## config.mk

```make
export PLATFORM = asap7
export DESIGN_NAME = kim_fifo_ctrl_param_flat
export DESIGN_NICKNAME = d
export VERILOG_FILES = /design/src/rtl/kim_fifo_ctrl_param_if.sv /design/src/rtl/kim_fifo_ctrl_param.sv /design/src/flat_wrapper.sv
export SDC_FILE = /design/constraint.sdc
export NUM_CORES = 1
export LEC_CHECK = 0
export BUFFER_PORTS_ARGS = -buffer_cell BUFx2_ASAP7_75t_R
export CAP_MARGIN = 15
export CORE_MARGIN = 0.75
export CORE_UTILIZATION = 41
export CORNER = WC
export CTS_CLUSTER_SIZE = 24
export DETAILED_ROUTE_END_ITERATION = 12
export PLACE_DENSITY = 0.82
export SLEW_MARGIN = 20
export SYNTH_ARGS = -nofsm -noshare
export SYNTH_HDL_FRONTEND = slang
export SYNTH_SLANG_ARGS = --single-unit
```

## constraint.sdc

```tcl
# times in ps, capacitances in fF
create_clock -name clk -period 530 [get_ports clk]
set_input_delay 53 -clock clk [delete_from_list [all_inputs] [get_ports clk]]
set_output_delay 53 -clock clk [all_outputs]
set_load 5 [all_outputs]
```

## src/rtl/kim_fifo_ctrl_param_if.sv

```systemverilog
// Stream and memory-port bundle for kim_fifo_ctrl_param.
// The slave modport is the controller's view; master is the producer/consumer/memory side.
interface kim_fifo_ctrl_param_if #(
    parameter int DATA_W = 32,
    parameter int PTR_W  = 3
);
    logic              s_valid;
    logic              s_ready;
    logic [DATA_W-1:0] s_data;
    logic              m_valid;
    logic              m_ready;
    logic [DATA_W-1:0] m_data;
    logic              mem_we;
    logic [PTR_W-1:0]  mem_waddr;
    logic [DATA_W-1:0] mem_wdata;
    logic [PTR_W-1:0]  mem_raddr;
    logic [DATA_W-1:0] mem_rdata;

    modport slave (
        input  s_valid, s_data, m_ready, mem_rdata,
        output s_ready, m_valid, m_data, mem_we, mem_waddr, mem_wdata, mem_raddr
    );

    modport master (
        output s_valid, s_data, m_ready, mem_rdata,
        input  s_ready, m_valid, m_data, mem_we, mem_waddr, mem_wdata, mem_raddr
    );
endinterface

```

## src/rtl/kim_fifo_ctrl_param.sv

```systemverilog
// FIFO controller for an external async-read memory: pointers, occupancy, EMPTY/RUN/FULL FSM,
// optional fall-through bypass, flush, almost-full/empty flags and a peak-occupancy watermark.
module kim_fifo_ctrl_param #(
    parameter int DATA_W    = 32,
    parameter int DEPTH     = 8,
    parameter int PTR_W     = $clog2(DEPTH),
    parameter int BYPASS    = 1,
    parameter int AFULL_TH  = DEPTH - 1,
    parameter int AEMPTY_TH = 1
) (
    input  logic                  clk,
    input  logic                  rst,
    input  logic                  flush,
    kim_fifo_ctrl_param_if.slave  bus,
    output logic [PTR_W:0]        count,
    output logic                  almost_full,
    output logic                  almost_empty,
    output logic [PTR_W:0]        peak_count
);

    localparam int CNT_W = PTR_W + 1;

    localparam logic [CNT_W-1:0] DEPTH_CNT  = CNT_W'(DEPTH);
    localparam logic [CNT_W-1:0] AFULL_CNT  = CNT_W'(AFULL_TH);
    localparam logic [CNT_W-1:0] AEMPTY_CNT = CNT_W'(AEMPTY_TH);
    localparam logic [PTR_W-1:0] LAST_PTR   = PTR_W'(DEPTH - 1);
    localparam logic             BYP_EN     = (BYPASS != 0);

    typedef enum logic [1:0] {
        ST_EMPTY = 2'd0,
        ST_RUN   = 2'd1,
        ST_FULL  = 2'd2
    } state_e;

    typedef logic [DATA_W-1:0] word_t;

    state_e           state, state_nxt;
    logic [PTR_W-1:0] wptr, wptr_nxt;
    logic [PTR_W-1:0] rptr, rptr_nxt;
    logic [CNT_W-1:0] count_nxt;
    logic [CNT_W-1:0] peak_nxt;

    logic  hold;
    logic  is_empty;
    logic  is_full;
    logic  show_s;
    logic  s_ready;
    logic  m_valid;
    logic  w_fire;
    logic  r_fire;
    logic  byp;
    logic  wr_en;
    logic  rd_en;
    word_t out_data;

    // Handshake decode. Reset and flush both silence every strobe for the cycle they are high.
    always_comb begin
        hold     = rst | flush;
        is_empty = (state == ST_EMPTY);
        is_full  = (state == ST_FULL);
        show_s   = BYP_EN & is_empty & bus.s_valid;
        s_ready  = ~hold & (~is_full | bus.m_ready);
        m_valid  = ~hold & (~is_empty | (BYP_EN & bus.s_valid));
        w_fire   = bus.s_valid & s_ready;
        r_fire   = m_valid & bus.m_ready;
        byp      = ~hold & show_s & bus.m_ready;
        wr_en    = w_fire & ~byp;
        rd_en    = r_fire & ~byp;
        out_data = show_s ? bus.s_data : bus.mem_rdata;
    end

    assign bus.s_ready   = s_ready;
    assign bus.m_valid   = m_valid;
    assign bus.m_data    = out_data;
    assign bus.mem_we    = wr_en;
    assign bus.mem_waddr = wptr;
    assign bus.mem_wdata = bus.s_data;
    assign bus.mem_raddr = rptr;

    assign almost_full  = (count >= AFULL_CNT);
    assign almost_empty = (count <= AEMPTY_CNT);

    // NOTE: every variable gets its hold value first, so no path through this block leaves one
    // unassigned and no latch can be inferred.
    always_comb begin
        state_nxt = state;
        wptr_nxt  = wptr;
        rptr_nxt  = rptr;
        count_nxt = count;
        peak_nxt  = peak_count;

        if (hold) begin
            state_nxt = ST_EMPTY;
            wptr_nxt  = '0;
            rptr_nxt  = '0;
            count_nxt = '0;
            peak_nxt  = '0;
        end else begin
            // Pointers wrap by compare so non-power-of-2 depths skip the unused addresses.
            if (wr_en) wptr_nxt = (wptr == LAST_PTR) ? '0 : wptr + 1'b1;
            if (rd_en) rptr_nxt = (rptr == LAST_PTR) ? '0 : rptr + 1'b1;

            unique case ({wr_en, rd_en})
                2'b10:   count_nxt = count + 1'b1;
                2'b01:   count_nxt = count - 1'b1;
                default: ;
            endcase

            case (state)
                ST_EMPTY: if (wr_en & ~rd_en) state_nxt = ST_RUN;
                ST_RUN: begin
                    if (wr_en & ~rd_en & (count_nxt == DEPTH_CNT)) state_nxt = ST_FULL;
                    else if (rd_en & ~wr_en & (count_nxt == '0))   state_nxt = ST_EMPTY;
                end
                ST_FULL:  if (rd_en & ~wr_en) state_nxt = ST_RUN;
                default:  state_nxt = ST_EMPTY;
            endcase

            if (count_nxt > peak_count) peak_nxt = count_nxt;
        end
    end

    // NOTE: non-blocking assignments make all registers update together from pre-edge values;
    // the synchronous reset and flush are already folded into the *_nxt terms above.
    always_ff @(posedge clk) begin
        state      <= state_nxt;
        wptr       <= wptr_nxt;
        rptr       <= rptr_nxt;
        count      <= count_nxt;
        peak_count <= peak_nxt;
    end

    // Invariants tying the FSM encoding to the occupancy it stands for.
    a_count_range: assert property (@(posedge clk) disable iff (rst) count <= DEPTH_CNT);
    a_empty_state: assert property (@(posedge clk) disable iff (rst) (state == ST_EMPTY) == (count == '0));
    a_full_state:  assert property (@(posedge clk) disable iff (rst) (state == ST_FULL) == (count == DEPTH_CNT));
    a_ptr_range:   assert property (@(posedge clk) disable iff (rst) (wptr <= LAST_PTR) && (rptr <= LAST_PTR));
    a_peak_bound:  assert property (@(posedge clk) disable iff (rst) peak_count >= count);

endmodule

```

## src/flat_wrapper.sv

```systemverilog
// flat-port wrapper written by rule: the top's interface ports become plain ports
module kim_fifo_ctrl_param_flat 
#(
    parameter int DATA_W    = 32,
    parameter int DEPTH     = 8,
    parameter int PTR_W     = $clog2(DEPTH),
    parameter int BYPASS    = 1,
    parameter int AFULL_TH  = DEPTH - 1,
    parameter int AEMPTY_TH = 1
)
  (clk, rst, flush, count, almost_full, almost_empty, peak_count, bus_s_valid, bus_s_data, bus_m_ready, bus_mem_rdata, bus_s_ready, bus_m_valid, bus_m_data, bus_mem_we, bus_mem_waddr, bus_mem_wdata, bus_mem_raddr);
  kim_fifo_ctrl_param_if #(.DATA_W(DATA_W), .PTR_W(PTR_W)) bus_i ();
  input  logic clk;
  input  logic rst;
  input  logic flush;
  output logic [PTR_W:0] count;
  output logic almost_full;
  output logic almost_empty;
  output logic [PTR_W:0] peak_count;
  input wire logic [$bits(bus_i.s_valid)-1:0] bus_s_valid;
  input wire logic [$bits(bus_i.s_data)-1:0] bus_s_data;
  input wire logic [$bits(bus_i.m_ready)-1:0] bus_m_ready;
  input wire logic [$bits(bus_i.mem_rdata)-1:0] bus_mem_rdata;
  output wire logic [$bits(bus_i.s_ready)-1:0] bus_s_ready;
  output wire logic [$bits(bus_i.m_valid)-1:0] bus_m_valid;
  output wire logic [$bits(bus_i.m_data)-1:0] bus_m_data;
  output wire logic [$bits(bus_i.mem_we)-1:0] bus_mem_we;
  output wire logic [$bits(bus_i.mem_waddr)-1:0] bus_mem_waddr;
  output wire logic [$bits(bus_i.mem_wdata)-1:0] bus_mem_wdata;
  output wire logic [$bits(bus_i.mem_raddr)-1:0] bus_mem_raddr;
  assign bus_i.s_valid = bus_s_valid;
  assign bus_i.s_data = bus_s_data;
  assign bus_i.m_ready = bus_m_ready;
  assign bus_i.mem_rdata = bus_mem_rdata;
  assign bus_s_ready = bus_i.s_ready;
  assign bus_m_valid = bus_i.m_valid;
  assign bus_m_data = bus_i.m_data;
  assign bus_mem_we = bus_i.mem_we;
  assign bus_mem_waddr = bus_i.mem_waddr;
  assign bus_mem_wdata = bus_i.mem_wdata;
  assign bus_mem_raddr = bus_i.mem_raddr;
  kim_fifo_ctrl_param #(.DATA_W(DATA_W), .DEPTH(DEPTH), .PTR_W(PTR_W), .BYPASS(BYPASS), .AFULL_TH(AFULL_TH), .AEMPTY_TH(AEMPTY_TH)) u_core (.clk(clk), .rst(rst), .flush(flush), .bus(bus_i), .count(count), .almost_full(almost_full), .almost_empty(almost_empty), .peak_count(peak_count));
endmodule
```

==> Yosys cells after proc, flatten, opt, wreduce, memory -nomap -nowiden <==
Cells that the tools add are included.
{ "totals": {"out_inout_bits": 83, "input_bits": 69, "wordCells": 57, "reg_bits": 16} }
{ "classes": {"order_cmp": 3, "bitwise_logic": 22, "n_eq_ne": 10, "mux": 10, "reduce_logical": 3, "add_sub_neg": 4} }
{ "op_table": {"columns": ["cell", "n"], "rows": [
  ["two-way mux 32 bit", 1],
  ["bitwise AND 1 bit", 13],
  ["two-way mux 2 bit", 4],
  ["case mux 4 bit (2 select lines)", 1],
  ["adder 3 x 1 -> 3 bit (second input constant)", 2],
  ["equality test 3 bit (second input constant)", 2],
  ["two-way mux 3 bit", 2],
  ["NOT 1 bit", 6],
  ["case mux 2 bit (3 select lines)", 1],
  ["adder 4 x 1 -> 4 bit (second input constant)", 1],
  ["equality test 2 x 1 -> 1 bit (second input constant)", 2],
  ["equality test 2 bit (second input constant)", 2],
  ["equality test 4 bit (second input constant)", 1],
  [">= comparator 4 x 3 -> 1 bit (second input constant)", 1],
  ["greater-than comparator 4 bit", 1],
  ["less-or-equal comparator 4 x 1 -> 1 bit (second input constant)", 1],
  ["logical NOT 4 bit", 1],
  ["two-way mux 4 bit", 1],
  ["!= test 2 bit (second input constant)", 2],
  ["subtractor 4 x 1 -> 4 bit (second input constant)", 1],
  ["!= test 3 x 1 -> 1 bit (second input constant)", 1],
  ["bitwise OR 1 bit", 3],
  ["AND reduction 3 bit", 1],
  ["logical NOT 2 bit", 1]
]} }

==> Longest topological paths before layout <==
Gate-level depths: netlist (run 1).
{ "depth": {"word_depth": 14, "mapped_depth": 10, "ltp_nobuf": 8} }

==> Worst setup path after synthesis (run 1) <==
Ideal clock, no wire load.
{ "synth_timing": {"path_type": "reg2reg", "start": "register u_core.state[0]", "end": "register u_core.peak_count[0]", "stages_incl_launch_ff": 10, "arrival_time_ps": 495.6, "synth_period_minus_slack_ps": 504.8, "setup_ps": 9.2, "setup_slack_ps": 25.2, "path_buffers": 1, "path_cell_list": "DFFHQNx1 > INVx1 > OA211x2 > BUFx3 > AO221x1 > OA211x2 > OA22x2 > MAJx2 > OA211x2 > AO21x2"} }
{ "synth_via": {"elab_chain_len": 10, "elab_cells_between_ends": 21, "cone_classes": "1 x order compare; 3 x eq/ne; 2 x mux; 14 x bitwise; 1 x reduce/logical"} }
{ "synth_lines": {"columns": ["element", "line_no", "source"], "rows": [
  ["start: declaration", "kim_fifo_ctrl_param.sv:37", "state_e state, state_nxt;"],
  ["start signal: assignment", "kim_fifo_ctrl_param.sv:126", "state <= state_nxt;"],
  ["equality test 2 bit or logical NOT 2 bit (tied branches)", "kim_fifo_ctrl_param.sv:60, kim_fifo_ctrl_param.sv:59", null],
  ["NOT 1 bit, or another cell as far along", "kim_fifo_ctrl_param.sv:62", "s_ready = ~hold & (~is_full | bus.m_ready);"],
  ["bitwise OR 1 bit, or another cell as far along", "kim_fifo_ctrl_param.sv:62", null],
  ["bitwise AND 1 bit (on tied branches)", "kim_fifo_ctrl_param.sv:62, kim_fifo_ctrl_param.sv:63, kim_fifo_ctrl_param.sv:66", null],
  ["bitwise AND 1 bit, or another cell as far along", "kim_fifo_ctrl_param.sv:64", "w_fire = bus.s_valid & s_ready;"],
  ["bitwise AND 1 bit (on tied branches)", "kim_fifo_ctrl_param.sv:67, kim_fifo_ctrl_param.sv:68", null],
  ["equality test 2 x 1 -> 1 bit or equality test 2 bit (tied branches)", "kim_fifo_ctrl_param.sv:103", "unique case ({wr_en, rd_en})"],
  ["case mux 4 bit (2 select lines) (*)", "kim_fifo_ctrl_param.sv:103", null],
  ["two-way mux 4 bit (*)", "kim_fifo_ctrl_param.sv:92", "if (hold) begin"],
  ["greater-than comparator 4 bit", "kim_fifo_ctrl_param.sv:119", "if (count_nxt > peak_count) peak_nxt = count_nxt;"],
  ["end signal: assignment", "kim_fifo_ctrl_param.sv:130", "peak_count <= peak_nxt;"],
  ["end: declaration", "kim_fifo_ctrl_param.sv:18", "output logic [PTR_W:0] peak_count"]
]} }
Every way passes the cells marked *; elsewhere a longest branch is shown, timed or not. The select of a mux whose other input is x is not followed.
A chain may end at the register's enable or synchronous reset.

==> Worst setup path after layout (run 1) <==
Ends and elaborated chain as after synthesis.

==> flow_metrics.tcl, run 1 <==
set metrics [dict create \
    grt_pass1_wl_um 941 \
    path_clk_slew_ps 39 \
    path_cells "AND2x4 > OR4x1 > AO221x1 > OA211x2 > OA22x2 > MAJx2 > OA211x2 > AO21x2" \
    rows 27 \
    cp_slowest_cell "DFFHQNx1" \
    post-route-util_pct 60.5 \
    critPathKind "reg2reg" \
    finalSetupViolCount 0 \
    placed_cell_area_um2 32.9 \
    yosys.area.top_type_share_pct 20.0 \
    totalPowerFinal_uw 85.5 \
    worst_setup_path_end_kind "flip-flop" \
    cp-start-kind "flip-flop" \
    stdcell_area_um2 33.1 \
    netSwitchingFraction_pct 38.8 \
    area_growth_pct 41.7 \
    crit_fanout 6 \
    p_per_area_nw_per_um2 2580 \
    cts.htree.levels 1 \
    synth_top_area_cell "DFFHQNx1" \
    fin_tns_setup_ps 0 \
    clock_tree.buffer_depth 2 \
    drtIter0Drc 18 \
    crit_top_cell "OA211x2" \
    r2r_cells 8 \
    ys_seq_area_share_pct 20.0 \
    clk_latency_ps 64 \
    wl_m2_um 198 \
    max-vdd-ir-drop_uv 496 \
    yosys-top-cells-count "AND2x2, BUFx2, AO21x1, INVx1, DFFHQNx1" \
    hold_viol_final 0 \
    r2r_slack_ps 20 \
    wire_per_inst_um 1.55 \
    layoutNonFillerInstCount 395 \
    p_int_uw 51.8 \
    grt_max_degree 33 \
    m3_length_um 244 \
    fmax_mhz 1960 \
    ys_async_sr_fraction_pct 0 \
    p_sw_uw 33.2 \
    die_y_um 9.05 \
    rsz0062_at_grt "false" \
    firstDrtPassIters 2 \
    dieArea_um2 81.9 \
    synth_cell_type_count 28 \
    rr_endpoint "u_core.peak_count[0]" \
    hp-start "flush" \
    hold_end "u_core.bus.mem_waddr[1]" \
    overflow 0 \
    io_pins 152 \
    post-route-period-util_pct 96.3 \
    cts_tree "done" \
    coreArea_um2 54.7 \
    pwr-share-comb_pct 52.0 \
    maxCapViolCount 0 \
    hold_path.class "in2reg" \
    yosysWarningCount 1 \
    drive_above_1_share_pct 68.9 \
    ant_nets 0 \
    arrival_ps 575 \
    placed_cells 392 \
    cts_buffers 3 \
    gp_routability_congestion 0.522 \
    synth_area_leaders "DFFHQNx1, AND2x2, AO21x1, BUFx2, XNOR2x2" \
    routed_via_density 5.84 \
    drc 0 \
    tightest_slew_ps 167 \
    routed.top_layer "M5" \
    pwr-share-clk_pct 14.9 \
    track_usage_pct 8.83 \
    sequentialPowerShare_pct 33.1 \
    finalWirelength_um 614 \
    holdBufCountCts 0 \
    ys.flop_type "DFFHQNx1" \
    min_period_ps 510 \
    initial_utilization_pct 42.7 \
    nNetsFinal 412 \
    timing.rr.start "u_core.state[0]" \
    min_path_cells 3 \
    ys_ff_latch 16 \
    grt_pass1_vias 2217 \
    synthesis.nets 297 \
    route.vias.total 2306 \
    antenna_cells 0 \
    cpLargestDelayFamily "compound AO/OA/AOI/OAI gates" \
    outcome "finished clean" \
    dp_hpwl_um 530 \
    required_ps 595 \
    leakage_uw 0.468 \
    dr_wl_m4_um 116 \
    max_stage_delay_ps 112 \
    syn-mean-instance-area_um2 0.103 \
    synth_area_um2 23.4 \
    synth_cells 228 \
    cp_num_buf_inv 0 \
    drv_slew 0 \
    clock-sinks 16 \
    fp.dieW_um 9.05 \
    cts_root_buf "BUFx2" \
    maxSlewHeadroom_pct 47.7 \
    placement.io_buffers 151 \
    fin_skew_ps 6.37 \
]
[cell usage in the layout (no fill, tap or decap), drive strengths merged]
cell type  netlist  layout
AND2            44      44
AND3            10      10
AND4             2       2
AO21            41      41
AO221            1       1
AOI21            2       2
BUF             46     159
DFFHQN          16      16
INV             18      18
MAJ              1       1
NAND2            9       9
NOR2             1       1
NOR3             1       1
OA21             6       6
OA211            8       8
OA22             1       1
OAI21            2       2
OAI22            1       1
OR2              4       4
OR3              5       5
OR4              1       1
XNOR2            7       7
XOR2             1       1
[worst register-to-register path, stage delays in order, from the launching register on]
cell	delay [ps]
DFFHQNx1	112
AND2x4	49
OR4x1	73
AO221x1	48
OA211x2	53
OA22x2	42
MAJx2	47
OA211x2	50
AO21x2	39
[layer usage]
layer	vias up	track usage, %
M4	72	3.88
M3	190	16.7
M5	0	4.18
M6	0	0
M7	-	0
M2	1101	18.6
M1	943	-
[state kept, by name (all words and copies together), names as in the netlist]
register,count
u_core.peak_count,4
u_core.bus.mem_waddr,3
u_core.count,4
u_core.state,2
u_core.bus.mem_raddr,3
[how the worst max path moves through the flow]
stage	startpoint	to	slack, ps	cells past startpoint
2_1_floorplan	u_core.state[0]	u_core.peak_count[0]	25	9
3_3_place_gp	u_core.state[0]	u_core.peak_count[1]	25	8
3_5_place_dp	u_core.state[0]	u_core.peak_count[0]	22	8
4_1_cts	u_core.state[1]	bus_m_data[16]	5	6
5_1_grt	u_core.state[0]	u_core.peak_count[0]	8	8
6_report	u_core.state[0]	u_core.peak_count[0]	20	8
[kinds of logic after synthesis]
family	count (synthesis)	share of synthesized area, %
buffers and inverters	64	18.2
AND/OR/NAND/NOR	77	29.8
flip-flops	16	20.0
AO/OA/AOI/OAI	62	26.0
XOR/XNOR	8	5.49
adder cells (fa/ha/maj)	1	0.561
[through the flow]
stage / setup WS, ps / hold slack (ps)
floorplan: 25.2 / 74.9
global route: 8.02 / 29.2
CTS: 4.82 / 32.0
finish: 19.9 / 32.9
detailed placement: 22.0 / 104
global placement: 25.2 / 103
[final cells by class]
cell class	instances	area (µm²)
timing repair buffer	156	11.4
fill	323	21.6
sequential	16	4.67
clock buffer	3	0.219
multi-input combinational	148	14.4
inverter	18	0.802
tap	54	1.57
[power groups by stage]
| stage | clock [µW] | sequential [µW] | combinational, µW |
|---|---|---|---|
| 6_report | 12.8 | 28.3 | 44.5 |
| 5_1_grt | 14.0 | 28.3 | 46.1 |
| 4_1_cts | 12.8 | 28.3 | 44.7 |
| 3_5_place_dp | 0 | 29.5 | 44.7 |
| 3_3_place_gp | 0 | 29.5 | 44.4 |
| 2_1_floorplan | 0 | 29.4 | 30.7 |
[timing repair]
action / in CTS / in global routing
hold endpoints to repair: 0 / 0
gates resized for setup: 0 / 1
setup buffers: 0 / 0
setup endpoints to repair: 0 / 32
(Power assumes the default switching activity.)
==> run 2, diff against run 1 <==
--- a/config.mk
+++ b/config.mk
@@ -5,14 +5,15 @@
 export SDC_FILE = /design/constraint.sdc
 export NUM_CORES = 1
 export LEC_CHECK = 0
-export BUFFER_PORTS_ARGS = -buffer_cell BUFx2_ASAP7_75t_R
 export CAP_MARGIN = 15
 export CORE_MARGIN = 0.75
-export CORE_UTILIZATION = 41
+export CORE_UTILIZATION = 55
 export CORNER = WC
+export CTS_CLUSTER_DIAMETER = 25
 export CTS_CLUSTER_SIZE = 24
 export DETAILED_ROUTE_END_ITERATION = 12
-export PLACE_DENSITY = 0.82
+export DONT_BUFFER_PORTS = 1
+export PLACE_DENSITY = 0.8
 export SLEW_MARGIN = 20
 export SYNTH_ARGS = -nofsm -noshare
 export SYNTH_HDL_FRONTEND = slang
==> flow_metrics.tcl, run 2 (synthesis gave the netlist of run 1 again) <==
set metrics [dict create \
    outcome "finished clean" \
    gp_routability_congestion 0.558 \
    placement.io_buffers 0 \
    fin_ws_ps 9.16 \
    routed_via_density 7.37 \
    cts_resized 0 \
    cpLargestDelayFamily "compound AO/OA/AOI/OAI gates" \
    reg_top3 "u_core.count x4, u_core.peak_count x4" \
    final_common_cell "AND2x2" \
    finalWirelength_um 516 \
    clk_latency_ps 63 \
    cts.htree.levels 1 \
    route.vias.total 1754 \
    rows 23 \
    grt_max_degree 33 \
    dp_slack_ps 20.3 \
    cts_root_buf "BUFx2" \
    ant_nets 0 \
    max-vdd-ir-drop_uv 858 \
    coreArea_um2 40.2 \
    holdBufCountCts 0 \
    path_cells "AND2x4 > OR4x1 > AO221x1 > OA211x2 > OA22x2 > MAJx2 > OA211x2 > AO21x2" \
    clock-sinks 16 \
    post-route-util_pct 54.7 \
    crit_top_cell "OA211x2" \
    io_pins 152 \
    hold_viol_final 0 \
    drc 0 \
    clock_tree.buffer_depth 2 \
    critPathKind "reg2reg" \
    dp_hpwl_um 432 \
    p_per_area_nw_per_um2 2900 \
    required_ps 592 \
    antenna_cells 0 \
    crit_fanout 6 \
    leakage_uw 0.306 \
    drtIter0Drc 32 \
    firstDrtPassIters 2 \
    grt_pass1_wl_um 790 \
    cts_tree "done" \
    area_growth_pct -5.80 \
    finalSetupViolCount 0 \
    die_y_um 8.02 \
    rsz0062_at_grt "false" \
    path_clk_slew_ps 42 \
    max_stage_delay_ps 116 \
    fmax_mhz 1920 \
    tightest_slew_ps 158 \
    cp-start-kind "flip-flop" \
    hold_path.class "in2reg" \
    wire_per_inst_um 2.17 \
    worst_setup_path_end_kind "flip-flop" \
    post-route-period-util_pct 98.3 \
    drive_above_1_share_pct 44.8 \
    initial_utilization_pct 58.1 \
    overflow 0 \
    fin_skew_ps 4.80 \
    nNetsFinal 263 \
    cp_num_buf_inv 0 \
    maxCapViolCount 0 \
    fp.dieW_um 8.02 \
    layout_common_cells "AND2x2, AO21x1, INVx1, DFFHQNx1, AND3x1" \
    cts_buffers 3 \
    cp_slowest_cell "DFFHQNx1" \
    track_usage_pct 9.47 \
    arrival_ps 583 \
    drv_slew 0 \
    min_period_ps 521 \
    maxSlewHeadroom_pct 50.6 \
    fin_tns_setup_ps 0 \
    grt_pass1_vias 1644 \
    dieArea_um2 64.3 \
    cts_setup_buffers 0 \
]
run 2: final timing paths:
path | start | endpoint | slack [ps] | depth (start not counted)
worst max register to register | u_core.state[1] | u_core.peak_count[0] | 9 | 8
worst max-delay path | u_core.state[1] | u_core.peak_count[0] | 9 | 8
worst min register to register | u_core.bus.mem_raddr[1] | u_core.bus.mem_raddr[1] | 103 | 2
worst min-delay path | flush | u_core.bus.mem_waddr[1] | 2 | 2
run 2: through the flow:
| step | instance area, µm² | instances | total power, µW | hold slack [ps] |
|---|---|---|---|---|
| 2_1_floorplan | 23.4 | 228 | 60.1 | 74.9 |
| 3_3_place_gp | 21.8 | 235 | 52.2 | 79.3 |
| 3_5_place_dp | 21.8 | 235 | 52.2 | 78.5 |
| 4_1_cts | 22.0 | 238 | 63.9 | 2.66 |
| 5_1_grt | 22.0 | 238 | 65.5 | 0.142 |
| 6_report | 22.0 | 238 | 63.8 | 2.22 |
run 2: metal layers:
layer | vias up | global-route usage (%) | wire length [µm]
M2 | 830 | 17.4 | 161
M4 | 93 | 7.93 | 98
M3 | 186 | 15.9 | 201
M6 | 0 | 0 | 0
M1 | 645 | - | -
M7 | - | 0 | 0
M5 | 0 | 6.16 | 54
run 2: cell type report:
cell class / instances / area, µm²
Clock buffer: 3 / 0.219
Fill cell: 223 / 18.2
Inverter: 18 / 0.802
Multi-Input combinational cell: 148 / 14.4
Sequential cell: 16 / 4.67
Tap cell: 46 / 1.34
Timing Repair Buffer: 7 / 0.539
run 2: power breakdown:
group / internal (µW) / switching (µW) / total [µW]
clock network: 4.57 / 8.28 / 12.9
registers: 28.1 / 0.138 / 28.3
logic: 7.69 / 14.7 / 22.7
total: 40.3 / 23.1 / 63.8
==> run 3, diff against run 2 <==
--- a/config.mk
+++ b/config.mk
@@ -5,15 +5,15 @@
 export SDC_FILE = /design/constraint.sdc
 export NUM_CORES = 1
 export LEC_CHECK = 0
+export BUFFER_PORTS_ARGS = -buffer_cell BUFx2_ASAP7_75t_R
 export CAP_MARGIN = 15
 export CORE_MARGIN = 0.75
-export CORE_UTILIZATION = 55
+export CORE_UTILIZATION = 41
 export CORNER = WC
 export CTS_CLUSTER_DIAMETER = 25
 export CTS_CLUSTER_SIZE = 24
 export DETAILED_ROUTE_END_ITERATION = 12
-export DONT_BUFFER_PORTS = 1
-export PLACE_DENSITY = 0.8
+export PLACE_DENSITY = 0.89
 export SLEW_MARGIN = 20
 export SYNTH_ARGS = -nofsm -noshare
 export SYNTH_HDL_FRONTEND = slang
==> flow_metrics.tcl, run 3 (synthesis gave the netlist of run 1 again) <==
set metrics [dict create \
    fmax_mhz 1930 \
    rr_endpoint "u_core.peak_count[0]" \
    dp_hpwl_um 528 \
    cts_tree "done" \
    routed_via_density 5.91 \
    grt_max_degree 33 \
    tightest_slew_ps 165 \
    crit_fanout 5 \
    drc 0 \
    ant_nets 0 \
    antenna_cells 0 \
    path_clk_slew_ps 41 \
    drv_slew 0 \
    max-vdd-ir-drop_uv 582 \
    reg_top3 "u_core.count x4, u_core.peak_count x4" \
    cts_setup_buffers 0 \
    min_path_cells 3 \
    maxSlewHeadroom_pct 48.5 \
    cts_resized 0 \
    worst_setup_path_end_kind "flip-flop" \
    timing.rr.start "u_core.state[0]" \
    stdcell_area_um2 33.2 \
    post-route-period-util_pct 97.5 \
    die_y_um 9.05 \
    fin_skew_ps 4.64 \
    pwr-share-comb_pct 52.0 \
    fin_tns_setup_ps 0 \
    io_pins 152 \
    drtIter0Drc 20 \
    rows 27 \
    leakage_uw 0.469 \
    critPathKind "reg2reg" \
    dp_slack_ps 14.5 \
    fin_ws_ps 13.0 \
    final_common_cell "BUFx2" \
    r2r_slack_ps 13 \
    route.vias.total 2339 \
    cts.htree.levels 1 \
    placed_cell_area_um2 32.9 \
    m3_length_um 252 \
    drive_above_1_share_pct 69.0 \
    coreArea_um2 54.7 \
    track_usage_pct 8.74 \
    p_int_uw 51.9 \
    hold_path.class "in2reg" \
    initial_utilization_pct 42.7 \
    layout_common_cells "BUFx2, AND2x2, AO21x1, INVx1, DFFHQNx1" \
    gp_routability_congestion 0.540 \
    rsz0062_at_grt "false" \
    dr_wl_m4_um 113 \
    cp-start-kind "flip-flop" \
    dieArea_um2 81.9 \
    clock_tree.buffer_depth 2 \
    finalSetupViolCount 0 \
    p_per_area_nw_per_um2 2580 \
    nNetsFinal 413 \
    sequentialPowerShare_pct 33.0 \
    post-route-util_pct 60.6 \
    holdBufCountCts 0 \
    arrival_ps 579 \
    placement.io_buffers 151 \
    required_ps 592 \
    outcome "finished clean" \
    wire_per_inst_um 1.54 \
    grt_pass1_wl_um 933 \
    hold_end "u_core.bus.mem_waddr[1]" \
    min_period_ps 517 \
    maxCapViolCount 0 \
    netSwitchingFraction_pct 38.9 \
    hp-start "flush" \
    r2r_cells 8 \
    wl_m2_um 200 \
    overflow 0 \
    grt_pass1_vias 2228 \
    fp.dieW_um 9.05 \
    area_growth_pct 41.9 \
    p_sw_uw 33.2 \
    finalWirelength_um 611 \
    cts_buffers 3 \
    cts_root_buf "BUFx2" \
    pwr-share-clk_pct 15.0 \
    hold_viol_final 0 \
    clk_latency_ps 63 \
    firstDrtPassIters 2 \
    clock-sinks 16 \
]
## run 3: changes by cell type in the layout (fill, tap and decap cells not counted)
| cell | delta |
|---|---|
| BUFx2 | +151 |
| BUFx3 | -1 |
## run 3: worst max path at each step
| stage | from | to | depth (start not counted) |
|---|---|---|---|
| floorplan | u_core.state[0] | u_core.peak_count[0] | 9 |
| global placement | u_core.state[0] | u_core.peak_count[1] | 8 |
| detailed placement | u_core.state[0] | u_core.peak_count[0] | 8 |
| CTS | u_core.state[0] | u_core.peak_count[0] | 8 |
| global route | u_core.state[0] | u_core.peak_count[0] | 8 |
| finish | u_core.state[0] | u_core.peak_count[0] | 8 |
## run 3: cell type report
cell class	instances	area, µm²
inverters	18	0.802
well taps	54	1.57
clock buffers	3	0.219
multi-input cells	148	14.4
flip-flops and latches	16	4.67
fillers	320	21.5
repair buffers	157	11.5
## run 3: per-layer routing
metal	up-vias	part of all wire [%]	global-route usage (%)
M6	0	0	0
M2	1118	33	18.2
M4	66	18	3.88
M1	945	-	-
M3	210	41	17.2
M7	-	0	0
M5	0	7.4	3.31
## run 3: stage by stage
step                hold slack (ps)  std cells  total power (µW)
floorplan                      74.9        228              60.1
global placement                103        392              73.8
detailed placement              107        392              74.1
CTS                            33.3        395              85.9
global route                   32.9        396              88.3
finish                         33.4        396              85.6
## run 3: power groups by stage
stage / logic (µW) / clock network, µW / registers [µW]
floorplan: 30.7 / 0 / 29.4
global placement: 44.4 / 0 / 29.5
detailed placement: 44.7 / 0 / 29.5
CTS: 44.7 / 12.9 / 28.3
global route: 46.2 / 13.9 / 28.3
finish: 44.5 / 12.8 / 28.3
## run 3: worst max-delay path, stage by stage, from the launching register on
cell and delay, ps:
DFFHQNx1 111, AND2x4 49, OR4x1 74, AO221x1 49
OA211x2 53, OA22x2 43, MAJx2 47, OA211x2 50
AO21x2 39
